**src/rtl/riscv_pkg.sv**
```systemverilog
// Shared RV32I control definitions: opcodes, mux encodings, sequencer states and trap causes.
// Used by both the multi-cycle sequencer and the pipelined control.
package riscv_pkg;

    localparam logic [6:0] OP_IMM = 7'b0010011;
    localparam logic [6:0] LOAD   = 7'b0000011;
    localparam logic [6:0] OP     = 7'b0110011;
    localparam logic [6:0] JAL    = 7'b1101111;
    localparam logic [6:0] STORE  = 7'b0100011;
    localparam logic [6:0] LUI    = 7'b0110111;
    localparam logic [6:0] BRANCH = 7'b1100011;

    localparam logic [2:0] IMM_I = 3'b000;
    localparam logic [2:0] IMM_S = 3'b001;
    localparam logic [2:0] IMM_B = 3'b010;
    localparam logic [2:0] IMM_U = 3'b011;
    localparam logic [2:0] IMM_J = 3'b100;

    localparam logic [1:0] WB_ALU = 2'b00;
    localparam logic [1:0] WB_MEM = 2'b01;
    localparam logic [1:0] WB_PC4 = 2'b10;
    localparam logic [1:0] WB_IMM = 2'b11;

    localparam logic [2:0] ST_IDLE   = 3'd0;
    localparam logic [2:0] ST_FETCH  = 3'd1;
    localparam logic [2:0] ST_DECODE = 3'd2;
    localparam logic [2:0] ST_EXEC   = 3'd3;
    localparam logic [2:0] ST_MEM    = 3'd4;
    localparam logic [2:0] ST_WB     = 3'd5;
    localparam logic [2:0] ST_TRAP   = 3'd6;

    localparam logic [1:0] CAUSE_NONE    = 2'b00;
    localparam logic [1:0] CAUSE_ILLEGAL = 2'b01;
    localparam logic [1:0] CAUSE_BUS_TO  = 2'b10;

    typedef enum logic [2:0] {
        CLS_ILL, CLS_OP, CLS_OPIMM, CLS_LOAD, CLS_STORE, CLS_BRANCH, CLS_JAL, CLS_LUI
    } opc_class_e;

endpackage

```
**src/rtl/riscv_opc_class.sv**
```systemverilog
// Combinational opcode classifier: instruction class, immediate format and ALU B-operand select.
module riscv_opc_class
    import riscv_pkg::*;
(
    input  logic [6:0] opcode,
    output opc_class_e cls,
    output logic [2:0] imm_sel,
    output logic       alu_src_b,
    output logic       legal
);

    always_comb begin
        cls       = CLS_ILL;
        imm_sel   = IMM_I;
        alu_src_b = 1'b1;
        legal     = 1'b1;
        case (opcode)
            OP:      begin cls = CLS_OP;     alu_src_b = 1'b0; end
            OP_IMM:  cls = CLS_OPIMM;
            LOAD:    cls = CLS_LOAD;
            STORE:   begin cls = CLS_STORE;  imm_sel = IMM_S; end
            BRANCH:  begin cls = CLS_BRANCH; imm_sel = IMM_B; alu_src_b = 1'b0; end
            JAL:     begin cls = CLS_JAL;    imm_sel = IMM_J; end
            LUI:     begin cls = CLS_LUI;    imm_sel = IMM_U; end
            default: begin legal = 1'b0;     alu_src_b = 1'b0; end
        endcase
    end

endmodule

```
**src/rtl/riscv_mc_ctrl.sv**
```systemverilog
// Multi-cycle RV32I sequencer: FETCH/DECODE/EXEC/MEM/WB with a shared-memory req/ready
// handshake, a bus watchdog and a sticky trap state.
module riscv_mc_ctrl
    import riscv_pkg::*;
#(
    parameter int MEM_TIMEOUT = 16,
    parameter int TO_W        = 5
) (
    input  logic       clk,
    input  logic       rst_n,
    input  logic       run,
    input  logic [6:0] opcode,
    input  logic       br_cond,
    input  logic       mem_ready,
    output logic       mem_req,
    output logic       mem_we,
    output logic       addr_sel,
    output logic       ir_we,
    output logic       pc_we,
    output logic       pc_sel,
    output logic       reg_we,
    output logic [1:0] wb_sel,
    output logic       alu_src_b,
    output logic [2:0] imm_sel,
    output logic       retire,
    output logic       trap,
    output logic [1:0] trap_cause
);

    logic [2:0]      state_q, state_d;
    logic [1:0]      cause_q, cause_d;
    logic [TO_W-1:0] wd_q, wd_d;

    opc_class_e cls;
    logic [2:0] dec_imm;
    logic       dec_asrc;
    logic       dec_legal;

    riscv_opc_class u_opc_class (
        .opcode    (opcode),
        .cls       (cls),
        .imm_sel   (dec_imm),
        .alu_src_b (dec_asrc),
        .legal     (dec_legal)
    );

    logic       req_phase;
    logic       wd_expire;
    logic       op_known;
    logic [2:0] done_state;

    assign req_phase  = (state_q == ST_FETCH) || (state_q == ST_MEM);
    assign op_known   = (state_q == ST_DECODE) || (state_q == ST_EXEC) ||
                        (state_q == ST_MEM)    || (state_q == ST_WB);
    assign done_state = run ? ST_FETCH : ST_IDLE;
    // Threshold is one below MEM_TIMEOUT so the trap lands after exactly MEM_TIMEOUT stalled cycles.
    assign wd_expire  = (MEM_TIMEOUT != 0) && req_phase && !mem_ready &&
                        (wd_q == TO_W'(MEM_TIMEOUT - 1));

    always_comb begin
        wd_d = '0;
        if (MEM_TIMEOUT != 0 && req_phase && !mem_ready) wd_d = wd_q + 1'b1;
    end

    always_comb begin
        state_d    = state_q;
        cause_d    = cause_q;
        mem_req    = 1'b0;
        mem_we     = 1'b0;
        addr_sel   = 1'b0;
        ir_we      = 1'b0;
        pc_we      = 1'b0;
        pc_sel     = 1'b0;
        reg_we     = 1'b0;
        wb_sel     = WB_ALU;
        retire     = 1'b0;
        trap       = 1'b0;
        // Held for the whole instruction so a multi-cycle ALU sees stable operands.
        imm_sel    = op_known ? dec_imm  : IMM_I;
        alu_src_b  = op_known ? dec_asrc : 1'b0;
        case (state_q)
            ST_IDLE: if (run) state_d = ST_FETCH;
            ST_FETCH: begin
                mem_req = 1'b1;
                if (mem_ready) begin
                    ir_we   = 1'b1;
                    pc_we   = 1'b1;
                    state_d = ST_DECODE;
                end else if (wd_expire) begin
                    state_d = ST_TRAP;
                    cause_d = CAUSE_BUS_TO;
                end
            end
            ST_DECODE: begin
                if (!dec_legal) begin
                    state_d = ST_TRAP;
                    cause_d = CAUSE_ILLEGAL;
                end else if (cls == CLS_LUI) state_d = ST_WB;
                else                         state_d = ST_EXEC;
            end
            ST_EXEC: begin
                case (cls)
                    CLS_BRANCH: begin
                        pc_we   = br_cond;
                        pc_sel  = 1'b1;
                        retire  = 1'b1;
                        state_d = done_state;
                    end
                    CLS_JAL: begin
                        reg_we  = 1'b1;
                        wb_sel  = WB_PC4;
                        pc_we   = 1'b1;
                        pc_sel  = 1'b1;
                        retire  = 1'b1;
                        state_d = done_state;
                    end
                    CLS_LOAD, CLS_STORE: state_d = ST_MEM;
                    default:             state_d = ST_WB;
                endcase
            end
            ST_MEM: begin
                mem_req  = 1'b1;
                addr_sel = 1'b1;
                mem_we   = (cls == CLS_STORE);
                if (mem_ready) begin
                    if (cls == CLS_STORE) begin
                        retire  = 1'b1;
                        state_d = done_state;
                    end else begin
                        state_d = ST_WB;
                    end
                end else if (wd_expire) begin
                    state_d = ST_TRAP;
                    cause_d = CAUSE_BUS_TO;
                end
            end
            ST_WB: begin
                reg_we  = 1'b1;
                wb_sel  = (cls == CLS_LOAD) ? WB_MEM : (cls == CLS_LUI) ? WB_IMM : WB_ALU;
                retire  = 1'b1;
                state_d = done_state;
            end
            ST_TRAP: trap = 1'b1;
            default: state_d = ST_IDLE;
        endcase
    end

    assign trap_cause = cause_q;

    always_ff @(posedge clk or negedge rst_n) begin
        if (!rst_n) begin
            state_q <= ST_IDLE;
            cause_q <= CAUSE_NONE;
            wd_q    <= '0;
        end else begin
            state_q <= state_d;
            cause_q <= cause_d;
            wd_q    <= wd_d;
        end
    end

endmodule

```
**config.mk**
```make
export PLATFORM = asap7
export DESIGN_NAME = riscv_mc_ctrl
export DESIGN_NICKNAME = d
export VERILOG_FILES = /design/src/rtl/riscv_pkg.sv /design/src/rtl/riscv_opc_class.sv /design/src/rtl/riscv_mc_ctrl.sv
export SDC_FILE = /design/constraint.sdc
export NUM_CORES = 1
export LEC_CHECK = 0
export ABC_CLOCK_PERIOD_IN_PS = 580
export BUFFER_PORTS_ARGS = -buffer_cell BUFx2_ASAP7_75t_R
export CAP_MARGIN = 20
export CORE_UTILIZATION = 25
export CORNER = TC
export CTS_CLUSTER_SIZE = 14
export DETAILED_ROUTE_END_ITERATION = 10
export RECOVER_POWER = 25
export SYNTH_ARGS = -nofsm -noshare
export SYNTH_HDL_FRONTEND = slang
export SYNTH_SLANG_ARGS = --single-unit
```
**constraint.sdc**
```tcl
# times in ps, capacitances in fF
create_clock -name clk -period 580 [get_ports clk]
set_input_delay 87 -clock clk [delete_from_list [all_inputs] [get_ports clk]]
set_output_delay 87 -clock clk [all_outputs]
set_load 3 [all_outputs]
```
==> Yosys cells after proc, flatten, opt, wreduce, memory -nomap -nowiden <==
Cells that the tools add are included.
{ "classes": {"n_addsub": 1, "eq_ne": 23, "n_mux": 40, "bitwise": 1, "n_reduce_logical": 16} }
{ "ops": {"columns": ["op", "count"], "rows": [
  ["3-bit one-hot mux with 7 select lines", 2],
  ["3-bit two-way mux", 8],
  ["3-bit equality test (second input constant)", 7],
  ["7-bit by 6-bit equality test with 1-bit output (second input constant)", 3],
  ["1-bit two-way mux", 15],
  ["7-bit equality test (second input constant)", 2],
  ["2-bit two-way mux", 6],
  ["3-bit one-hot mux with 4 select lines", 1],
  ["3-bit by 2-bit equality test with 1-bit output (second input constant)", 3],
  ["2-bit one-hot mux with 2 select lines", 2],
  ["7-bit by 2-bit equality test with 1-bit output (second input constant)", 1],
  ["7-bit by 5-bit equality test with 1-bit output (second input constant)", 1],
  ["7-bit OR reduction", 1],
  ["2-bit != test (second input constant)", 3],
  ["1-bit one-hot mux with 2 select lines", 3],
  ["3-bit one-hot mux with 2 select lines", 1],
  ["2-bit OR reduction", 3],
  ["5-bit by 1-bit adder with 5-bit output (second input constant)", 1],
  ["5-bit by 4-bit equality test with 1-bit output (second input constant)", 1],
  ["5-bit two-way mux", 1],
  ["5-bit OR reduction", 1],
  ["1-bit logical OR", 4],
  ["4-bit AND reduction", 1],
  ["3-bit by 1-bit equality test with 1-bit output (second input constant)", 1],
  ["other kinds (8)", 9]
]} }
{ "totals": {"regBits": 10, "input_bits": 12, "out_inout_bits": 17, "word_cells": 84} }

==> Logic depth before layout (Yosys ltp) <==
Gate-level depths: netlist (run 1).
{ "depth": {"ltp_word": 7, "depth_mapped": 6, "mapped_depth_nobuf": 5} }

==> Cells and area by module <==
Synthesis (run 1) repeated with hierarchy kept, for this count alone.
{ "hier_totals": {"hier_cells": 126, "hier_area_um2": 14.624} }
{ "by_module_without_submodules": {"columns": ["module", "instances", "cells_per_inst", "area_each_um2", "seq_area_each_um2"], "rows": [
  ["riscv_mc_ctrl", 1, 101, 12.203, 3.791],
  ["riscv_opc_class", 1, 25, 2.420, 0.000]
]} }

==> Worst setup path after synthesis (run 1) <==
No wires, ideal clock.
{ "synth_timing": {"path_type": "input to output", "startpoint": "in opcode[3]", "endpoint": "out pc_we", "t_arrival_ps": 249.0, "required_ps": 493.0, "setup_slack_ps": 244.0, "cell_stages": 5, "path_buffers": 1, "cell_sequence": "BUFx6f > XOR2x1 > OR5x2 > NOR2x2 > AO21x1"} }
{ "synth_between": {"elab_chain_cells": 5, "elab_cells_between_ends": 12, "classes_between": "eq/ne (9); mux (3)"} }
{ "synth_rtl": {"columns": ["element", "line_no", "text"], "rows": [
  ["start, declared", "riscv_mc_ctrl.sv:12", "input logic [6:0] opcode,"],
  ["7-bit by 6-bit equality test with 1-bit output, or another cell as far along", "riscv_opc_class.sv:17", "case (opcode)"],
  ["3-bit one-hot mux with 7 select lines (*)", "riscv_opc_class.sv:17", null],
  ["3-bit equality test", "riscv_mc_ctrl.sv:102", "case (cls)"],
  ["1-bit one-hot mux with 2 select lines (*)", "riscv_mc_ctrl.sv:102", null],
  ["1-bit one-hot mux with 2 select lines (*)", "riscv_mc_ctrl.sv:81", "case (state_q)"],
  ["end, declared", "riscv_mc_ctrl.sv:19", "output logic pc_we,"]
]} }
Every way passes the cells marked *; elsewhere a longest branch is shown, timed or not.

==> Worst setup path after layout (run 1) <==
{ "layout_timing": {"startpoint": "reg state_q[2]", "endpoint": "out retire"} }
{ "layout_between": {"elab_chain_cells": 2, "elab_cells_between_ends": 4, "classes_between": "eq/ne (3); mux (1)"} }
{ "layout_rtl": {"columns": ["element", "line_no", "text"], "rows": [
  ["start, declared", "riscv_mc_ctrl.sv:30", "logic [2:0] state_q, state_d;"],
  ["start signal, assigned", "riscv_mc_ctrl.sv:156", "state_q <= state_d;"],
  ["3-bit equality test / 3-bit by 2-bit equality test with 1-bit output (equally long branches)", "riscv_mc_ctrl.sv:81", null],
  ["1-bit one-hot mux with 3 select lines (*)", "riscv_mc_ctrl.sv:81", null],
  ["end, declared", "riscv_mc_ctrl.sv:25", "output logic retire,"]
]} }
Marks and branches as above.

==> results of run 1 <==
metal layers:
metal  part of all wire  wire length (um)  up-vias
M1                    -                 -      433
M2                 0.42               120      573
M3                 0.45               126       60
M4                 0.11                30       10
M5                0.018                 5        0
M6                    0                 0        0
M7                    0                 0        -
critical path: stages (launching register included):
cell	delay, ps
DFFASRHQNx1_ASAP7_75t_R	91
INVx1_ASAP7_75t_R	40
AND3x1_ASAP7_75t_R	42
AND3x1_ASAP7_75t_R	28
OR3x1_ASAP7_75t_R	16
BUFx2_ASAP7_75t_R	23
state kept, by name, summed over array words and instances (netlist names):
register	cells
state_q	3
trap_cause	2
wd_q	5
cell families (layout without fill, tap and decap cells):
logic type,count (synthesis),count (layout)
buffers and inverters,19,43
other,1,10
flip-flops,10,10
AND/OR/NAND/NOR,57,57
XOR/XNOR,5,5
AO/OA/AOI/OAI,16,16
cells in the mapped netlist:
master / instances
XOR2x1_ASAP7_75t_R: 1
INVx1_ASAP7_75t_R: 12
AND4x2_ASAP7_75t_R: 1
NAND2x1_ASAP7_75t_R: 3
OR4x1_ASAP7_75t_R: 8
AO21x1_ASAP7_75t_R: 5
AO22x1_ASAP7_75t_R: 1
NOR2x1_ASAP7_75t_R: 7
BUFx3_ASAP7_75t_R: 1
OR5x1_ASAP7_75t_R: 1
OA21x2_ASAP7_75t_R: 4
DFFASRHQNx1_ASAP7_75t_R: 10
BUFx2_ASAP7_75t_R: 5
OR3x1_ASAP7_75t_R: 4
AO32x1_ASAP7_75t_R: 1
TIEHIx1_ASAP7_75t_R: 1
AND3x1_ASAP7_75t_R: 14
OA31x2_ASAP7_75t_R: 1
XNOR2x2_ASAP7_75t_R: 1
AOI21x1_ASAP7_75t_R: 1
OR2x2_ASAP7_75t_R: 2
XOR2x2_ASAP7_75t_R: 3
OAI21x1_ASAP7_75t_R: 2
NOR2x2_ASAP7_75t_R: 1
OR5x2_ASAP7_75t_R: 2
AND2x2_ASAP7_75t_R: 10
AO33x2_ASAP7_75t_R: 1
NAND3x1_ASAP7_75t_R: 2
BUFx6f_ASAP7_75t_R: 1
AND4x1_ASAP7_75t_R: 2
area by class of cell:
| cell class | count | area (sq um) |
|---|---|---|
| clock buffers | 3 | 0.219 |
| fillers | 268 | 33.8 |
| inverters | 12 | 0.525 |
| multi-input cells | 78 | 8.11 |
| flip-flops and latches | 10 | 3.79 |
| well taps | 52 | 1.52 |
| tie cells | 10 | 0.437 |
| repair buffers | 28 | 2.04 |
power groups by stage:
stage                     clock [uW]  sequential (uW)  combinational, uW
final                           11.5             32.3               57.5
after global routing            12.2             33.1               60.1
after CTS                       11.6             32.4               57.9
after detailed placement           0             32.9               57.7
after global placement             0             32.7               57.4
after floorplan                    0             24.7               56.4
how the worst min path moves through the flow:
stage / end / slack (ps)
2_1_floorplan: trap_cause[0]$_DFFE_PN0P_ / 56
3_3_place_gp: trap_cause[0]$_DFFE_PN0P_ / 58
3_5_place_dp: trap_cause[0]$_DFFE_PN0P_ / 61
4_1_cts: wd_q[0]$_DFF_PN0_ / 45
5_1_grt: wd_q[0]$_DFF_PN0_ / 43
6_report: wd_q[0]$_DFF_PN0_ / 45
stage by stage:
| step | hold WS, ps | std cells | instance area [sq um] | setup WS (ps) |
|---|---|---|---|---|
| floorplan | 56.4 | 117 | 13.5 | 244 |
| global placement | 58.3 | 190 | 16.4 | 219 |
| detailed placement | 61.1 | 190 | 16.4 | 217 |
| CTS | 45.1 | 193 | 16.6 | 214 |
| global route | 43.5 | 193 | 16.6 | 205 |
| finish | 44.8 | 193 | 16.6 | 214 |
==> flow_metrics.py, run 1 <==
metrics = {
    "power": {
        "power.share.sequential": 0.319,
        "cellLeakagePower_uw": 0.0130,
        "ir_drop_uv": 1150,
        "power.share.clock": 0.113,
        "total_power_uw": 101,
        "power_switching_share": 0.447,
        "power.net_switching_uw": 45.3,
        "internal-power_uw": 56.0,
        "power.density_cell_area_nw_per_um2": 6090,
        "power.combinational.fraction": 0.567,
    },
    "timing": {
        "final-hold-violation-count": 0,
        "final.setup.tns_ps": 0,
        "layout_min_cycle_time_ps": 366,
        "max_freq_mhz": 2730,
        "finalMaxSlewViolations": 0,
        "finalCritPeriodShare": 0.631,
        "grt_setup_unrepaired": "no",
        "worst-slew-pin-transition_ps": 96.6,
        "timing.slew.headroom": 0.698,
        "final.setup_skew_ps": 2.40,
        "finalSetupViolations": 0,
    },
    "grt": {
        "gr-usage-m4": 0.0214,
        "globalRouteOverflowTotal": 0,
        "grt_max_degree": 13,
        "globalRouteTotalUtil": 0.0406,
        "global_route.peak_usage_layer": "M2",
        "gr-usage-m2": 0.0889,
        "grt_pass1_vias": 1040,
        "global_route_wire_length_before_repair_um": 463,
        "grt.m3_usage": 0.0772,
    },
    "final_layout": {
        "layout-area-overhead-vs-synth_pct": 27.3,
        "final_common_cell": "BUFx2_ASAP7_75t_R",
        "drive_above_1_share": 0.404,
        "finish.net_count": 155,
        "postLayoutCoreUtil": 0.330,
        "layout.cells.most_common_list": "BUFx2_ASAP7_75t_R (31), AND3x1_ASAP7_75t_R (14), INVx1_ASAP7_75t_R (12)",
        "n_antenna_cell": 0,
    },
    "setup_path": {
        "critical_path.reg2reg.startpoint": "state_q[0]$_DFFE_PN0P_",
        "critical_path_class": "reg2out",
        "ff2ff_setup_slack_ps": 318,
        "cp_max_fo": 9,
        "r2r_end": "state_q[1]$_DFFE_PN0P_",
        "startpoint": "state_q[2]$_DFFE_PN0P_",
        "endpoint_arrival_time_on_the_critical_path_ps": 279,
        "crit_path_start_kind": "register",
        "r2r_cells": 4,
        "crit_path_end": "retire",
        "required_time_of_the_critical_path_ps": 493,
        "worst_setup_path_end_kind": "output pin",
    },
    "detailed_routing": {
        "post_drt_via_cell_ratio": 5.58,
        "detail-route-antenna-nets": 0,
        "initialDrtViolationCount": 22,
        "post_drt_wl_per_cell_um": 1.47,
        "wl_um": 283,
        "first_pass_iters": 2,
        "dr_total_vias": 1076,
        "remaining_drc_errors": 0,
    },
    "floorplan": {
        "die_area_sq_um": 85.2,
        "rows": 26,
        "chipWidth_um": 9.23,
        "die_y_um": 9.23,
        "io-pin-count": 29,
        "starting_density_of_the_core": 0.259,
        "core_area_sq_um": 50.4,
    },
    "clocking": {
        "cts_max_path_buffers": 2,
        "cts_hold_repair.buffers": 0,
        "cts_inserted_buffers": 3,
        "insertion_delay_ps": 38,
        "htree_levels": 1,
        "tritoncts_clock_tree": "done",
        "cts.repair.resized": 0,
        "cts_root_buf": "BUFx2_ASAP7_75t_R",
        "cts_setup_buffers": 0,
        "clkSlewWorstSetupHoldPaths_ps": 18,
        "number_of_clock_sinks_seen_by_cts": 10,
    },
    "worst_hold_path": {
        "worstHoldPathType": "in2async",
    },
    "synth": {
        "syn_inst": 108,
        "netlist_area_sq_um": 13.1,
        "synth_simple_gate_area_share": 0.420,
        "seq_area_frac_synth": 0.290,
        "synthXorXnorAreaFrac": 0.0625,
        "postSynthRegisterBits": 10,
        "synth_area_leader": "DFFASRHQNx1_ASAP7_75t_R",
        "synth_comb_area_leader": "simple AND/OR/NAND/NOR gates",
        "synth.distinct_cells": 30,
        "netlist_top_cells_area": "DFFASRHQNx1_ASAP7_75t_R (29%), AND3x1_ASAP7_75t_R (9.4%), AND2x2_ASAP7_75t_R (6.7%)",
        "synth_compound_area_frac": 0.138,
        "syn_area_per_cell_sq_um": 0.121,
        "yosysWarningCount": 1,
        "post_synth_fa_ha_maj_area_fraction": 0,
        "yosysTopAreaCellShare": 0.290,
    },
    "placement": {
        "buffer_ports.inserted": 28,
        "routability_congestion": 0.503,
        "hpwl_um": 234,
    },
    "status": {
        "outcome": "completed",
    },
    "flow_run": {
        "drv.max_cap_violation_count": 0,
    },
}
Note: power is estimated with default switching activity, not from simulation.
==> run 2: changes to the inputs <==
--- a/config.mk
+++ b/config.mk
@@ -5,7 +5,7 @@
 export SDC_FILE = /design/constraint.sdc
 export NUM_CORES = 1
 export LEC_CHECK = 0
-export ABC_CLOCK_PERIOD_IN_PS = 580
+export ABC_CLOCK_PERIOD_IN_PS = 298
 export BUFFER_PORTS_ARGS = -buffer_cell BUFx2_ASAP7_75t_R
 export CAP_MARGIN = 20
 export CORE_UTILIZATION = 25
==> constraint.sdc (replaced) <==
# times in ps, capacitances in fF
create_clock -name clk -period 298 [get_ports clk]
set_input_delay 44.7 -clock clk [delete_from_list [all_inputs] [get_ports clk]]
set_output_delay 44.7 -clock clk [all_outputs]
set_load 3 [all_outputs]
==> run 2 against run 1 <==
Effect of this change:
- register-to-register slack lost 280 ps
- total power rose by 130%
- flip-flop and latch count did not move
- critical endpoint is now wb_sel[1]
- highest routed layer unchanged
- final cell count grew 4.1%
- largest cell class unchanged
==> flow_metrics.py, run 2 (synthesis results as in run 1) <==
metrics = {
    "setup_path": {
        "worst_setup_path_end_kind": "output pin",
        "critical_path_class": "reg2out",
        "endpoint_arrival_time_on_the_critical_path_ps": 244,
        "required_time_of_the_critical_path_ps": 253,
        "timing.critical_path.buf_inv": 2,
        "critPathTopFamily": "flip-flops",
        "critical_path.max_stage_delay_ps": 84,
        "path_cells": "INVx1 > AND3x1 > AO22x1 > BUFx2",
        "crit_path_start_kind": "register",
        "cp_max_fo": 7,
        "crit_path_top_delay_cell": "DFFASRHQNx1_ASAP7_75t_R",
    },
    "power": {
        "internal-power_uw": 135,
        "power.share.clock": 0.153,
        "power.net_switching_uw": 95.4,
        "power.density_cell_area_nw_per_um2": 13200,
        "total_power_uw": 231,
        "ir_drop_uv": 2170,
        "power_switching_share": 0.414,
        "cellLeakagePower_uw": 0.0141,
        "power.combinational.fraction": 0.623,
        "power.share.sequential": 0.224,
    },
    "placement": {
        "hpwl_um": 243,
        "placedInstanceArea_sq_um": 16.6,
        "buffer_ports.inserted": 28,
        "routability_congestion": 0.500,
    },
    "final_layout": {
        "layout-area-overhead-vs-synth_pct": 33.7,
        "largest_reg_flops": 5,
        "drive_above_1_share": 0.436,
        "layout.cells.most_common_list": "BUFx2_ASAP7_75t_R (32), AND3x1_ASAP7_75t_R (14), INVx1_ASAP7_75t_R (12)",
        "stdcell_area_sq_um": 17.5,
        "regMostFlops": "wd_q",
        "finish.net_count": 162,
        "n_antenna_cell": 0,
        "final_common_cell": "BUFx2_ASAP7_75t_R",
    },
    "clocking": {
        "clkSlewWorstSetupHoldPaths_ps": 21,
        "cts.repair.resized": 0,
        "cts_root_buf": "BUFx2_ASAP7_75t_R",
        "number_of_clock_sinks_seen_by_cts": 10,
        "cts_inserted_buffers": 3,
        "tritoncts_clock_tree": "done",
        "insertion_delay_ps": 40,
        "cts_max_path_buffers": 2,
        "htree_levels": 1,
    },
    "grt": {
        "grt_pass1_vias": 1120,
        "global_route_wire_length_before_repair_um": 507,
        "globalRouteTotalUtil": 0.0458,
        "grt_max_degree": 11,
        "globalRouteOverflowTotal": 0,
    },
    "timing": {
        "worst-slew-pin-transition_ps": 63.7,
        "timing.hold.ws_ps": 15.4,
        "max_freq_mhz": 3470,
        "finalSetupViolations": 0,
        "final.setup.tns_ps": 0,
        "layout_min_cycle_time_ps": 288,
        "final-hold-violation-count": 0,
        "final.setup_skew_ps": 3.12,
        "finalMaxSlewViolations": 0,
        "grt_setup_unrepaired": "no",
        "finalCritPeriodShare": 0.968,
        "timing.slew.headroom": 0.801,
    },
    "floorplan": {
        "core_area_sq_um": 50.4,
        "die_y_um": 9.23,
        "rows": 26,
        "io-pin-count": 29,
        "die_area_sq_um": 85.2,
        "starting_density_of_the_core": 0.259,
        "chipWidth_um": 9.23,
    },
    "detailed_routing": {
        "wl_um": 312,
        "first_pass_iters": 2,
        "dr_wl_m3_um": 148,
        "remaining_drc_errors": 0,
        "m4RoutedLength_um": 33,
        "m2Wirelength_um": 124,
        "post_drt_wl_per_cell_um": 1.55,
        "highest-signal-layer": "M5",
        "dr_total_vias": 1139,
        "initialDrtViolationCount": 33,
        "detail-route-antenna-nets": 0,
        "post_drt_via_cell_ratio": 5.67,
    },
    "worst_hold_path": {
        "worstHoldPathType": "in2async",
    },
    "status": {
        "outcome": "completed",
    },
    "flow_run": {
        "drv.max_cap_violation_count": 0,
    },
}
run 2: changes by cell type in the layout (fill, tap and decap cells not counted):
cell	delta
BUFx2_ASAP7_75t_R	+1
BUFx3_ASAP7_75t_R	+5
BUFx6f_ASAP7_75t_R	+1
BUFx8_ASAP7_75t_R	+1
run 2: power by group through the flow:
stage,combinational [uW],sequential [uW],clock (uW)
4_1_cts,144,51.5,35.7
6_report,144,51.7,35.3
5_1_grt,150,52.3,37.0
3_5_place_dp,121,59.7,0
2_1_floorplan,110,48.1,0
3_3_place_gp,121,59.4,0
run 2: routing by layer:
metal | up-vias | global-route usage
M7 | - | 0
M6 | 0 | 0
M5 | 0 | 0.00994
M4 | 10 | 0.0233
M3 | 65 | 0.0900
M2 | 617 | 0.0991
M1 | 447 | -
run 2: worst paths after layout:
check                                     startpoint                         to  slack [ps]  cells past startpoint
setup / recovery              state_q[1]$_DFFE_PN0P_                  wb_sel[1]          10                      4
hold / removal                                 rst_n  trap_cause[1]$_DFFE_PN0P_          15                      2
setup reg to reg              state_q[0]$_DFFE_PN0P_     state_q[1]$_DFFE_PN0P_          34                      6
hold reg to reg            trap_cause[0]$_DFFE_PN0P_  trap_cause[0]$_DFFE_PN0P_          59                      1
max in group asynchronous                      rst_n          wd_q[1]$_DFF_PN0_         265                      2
min in group clk                                 run     state_q[0]$_DFFE_PN0P_          48                      3
run 2: layout make-up:
| cell class | count | area (sq um) |
|---|---|---|
| well taps | 52 | 1.52 |
| fillers | 260 | 33.0 |
| flip-flops and latches | 10 | 3.79 |
| clock buffers | 4 | 0.394 |
| repair buffers | 35 | 2.70 |
| tie cells | 10 | 0.437 |
| inverters | 12 | 0.525 |
| multi-input cells | 78 | 8.11 |
run 2: through the flow:
| step | instances | worst slack, ps | util |
|---|---|---|---|
| finish | 201 | 9.68 | 0.346 |
| global route | 201 | 2.35 | 0.346 |
| CTS | 201 | 12.2 | 0.346 |
| detailed placement | 192 | 20.1 | 0.329 |
| global placement | 192 | 20.7 | 0.329 |
| floorplan | 117 | 40.7 | - |
run 2: repair_timing:
item,in CTS,in global routing
endpoints found under the hold margin,6,0
hold buffers,1,0
setup buffers,4,0
endpoints found under the setup margin,5,0
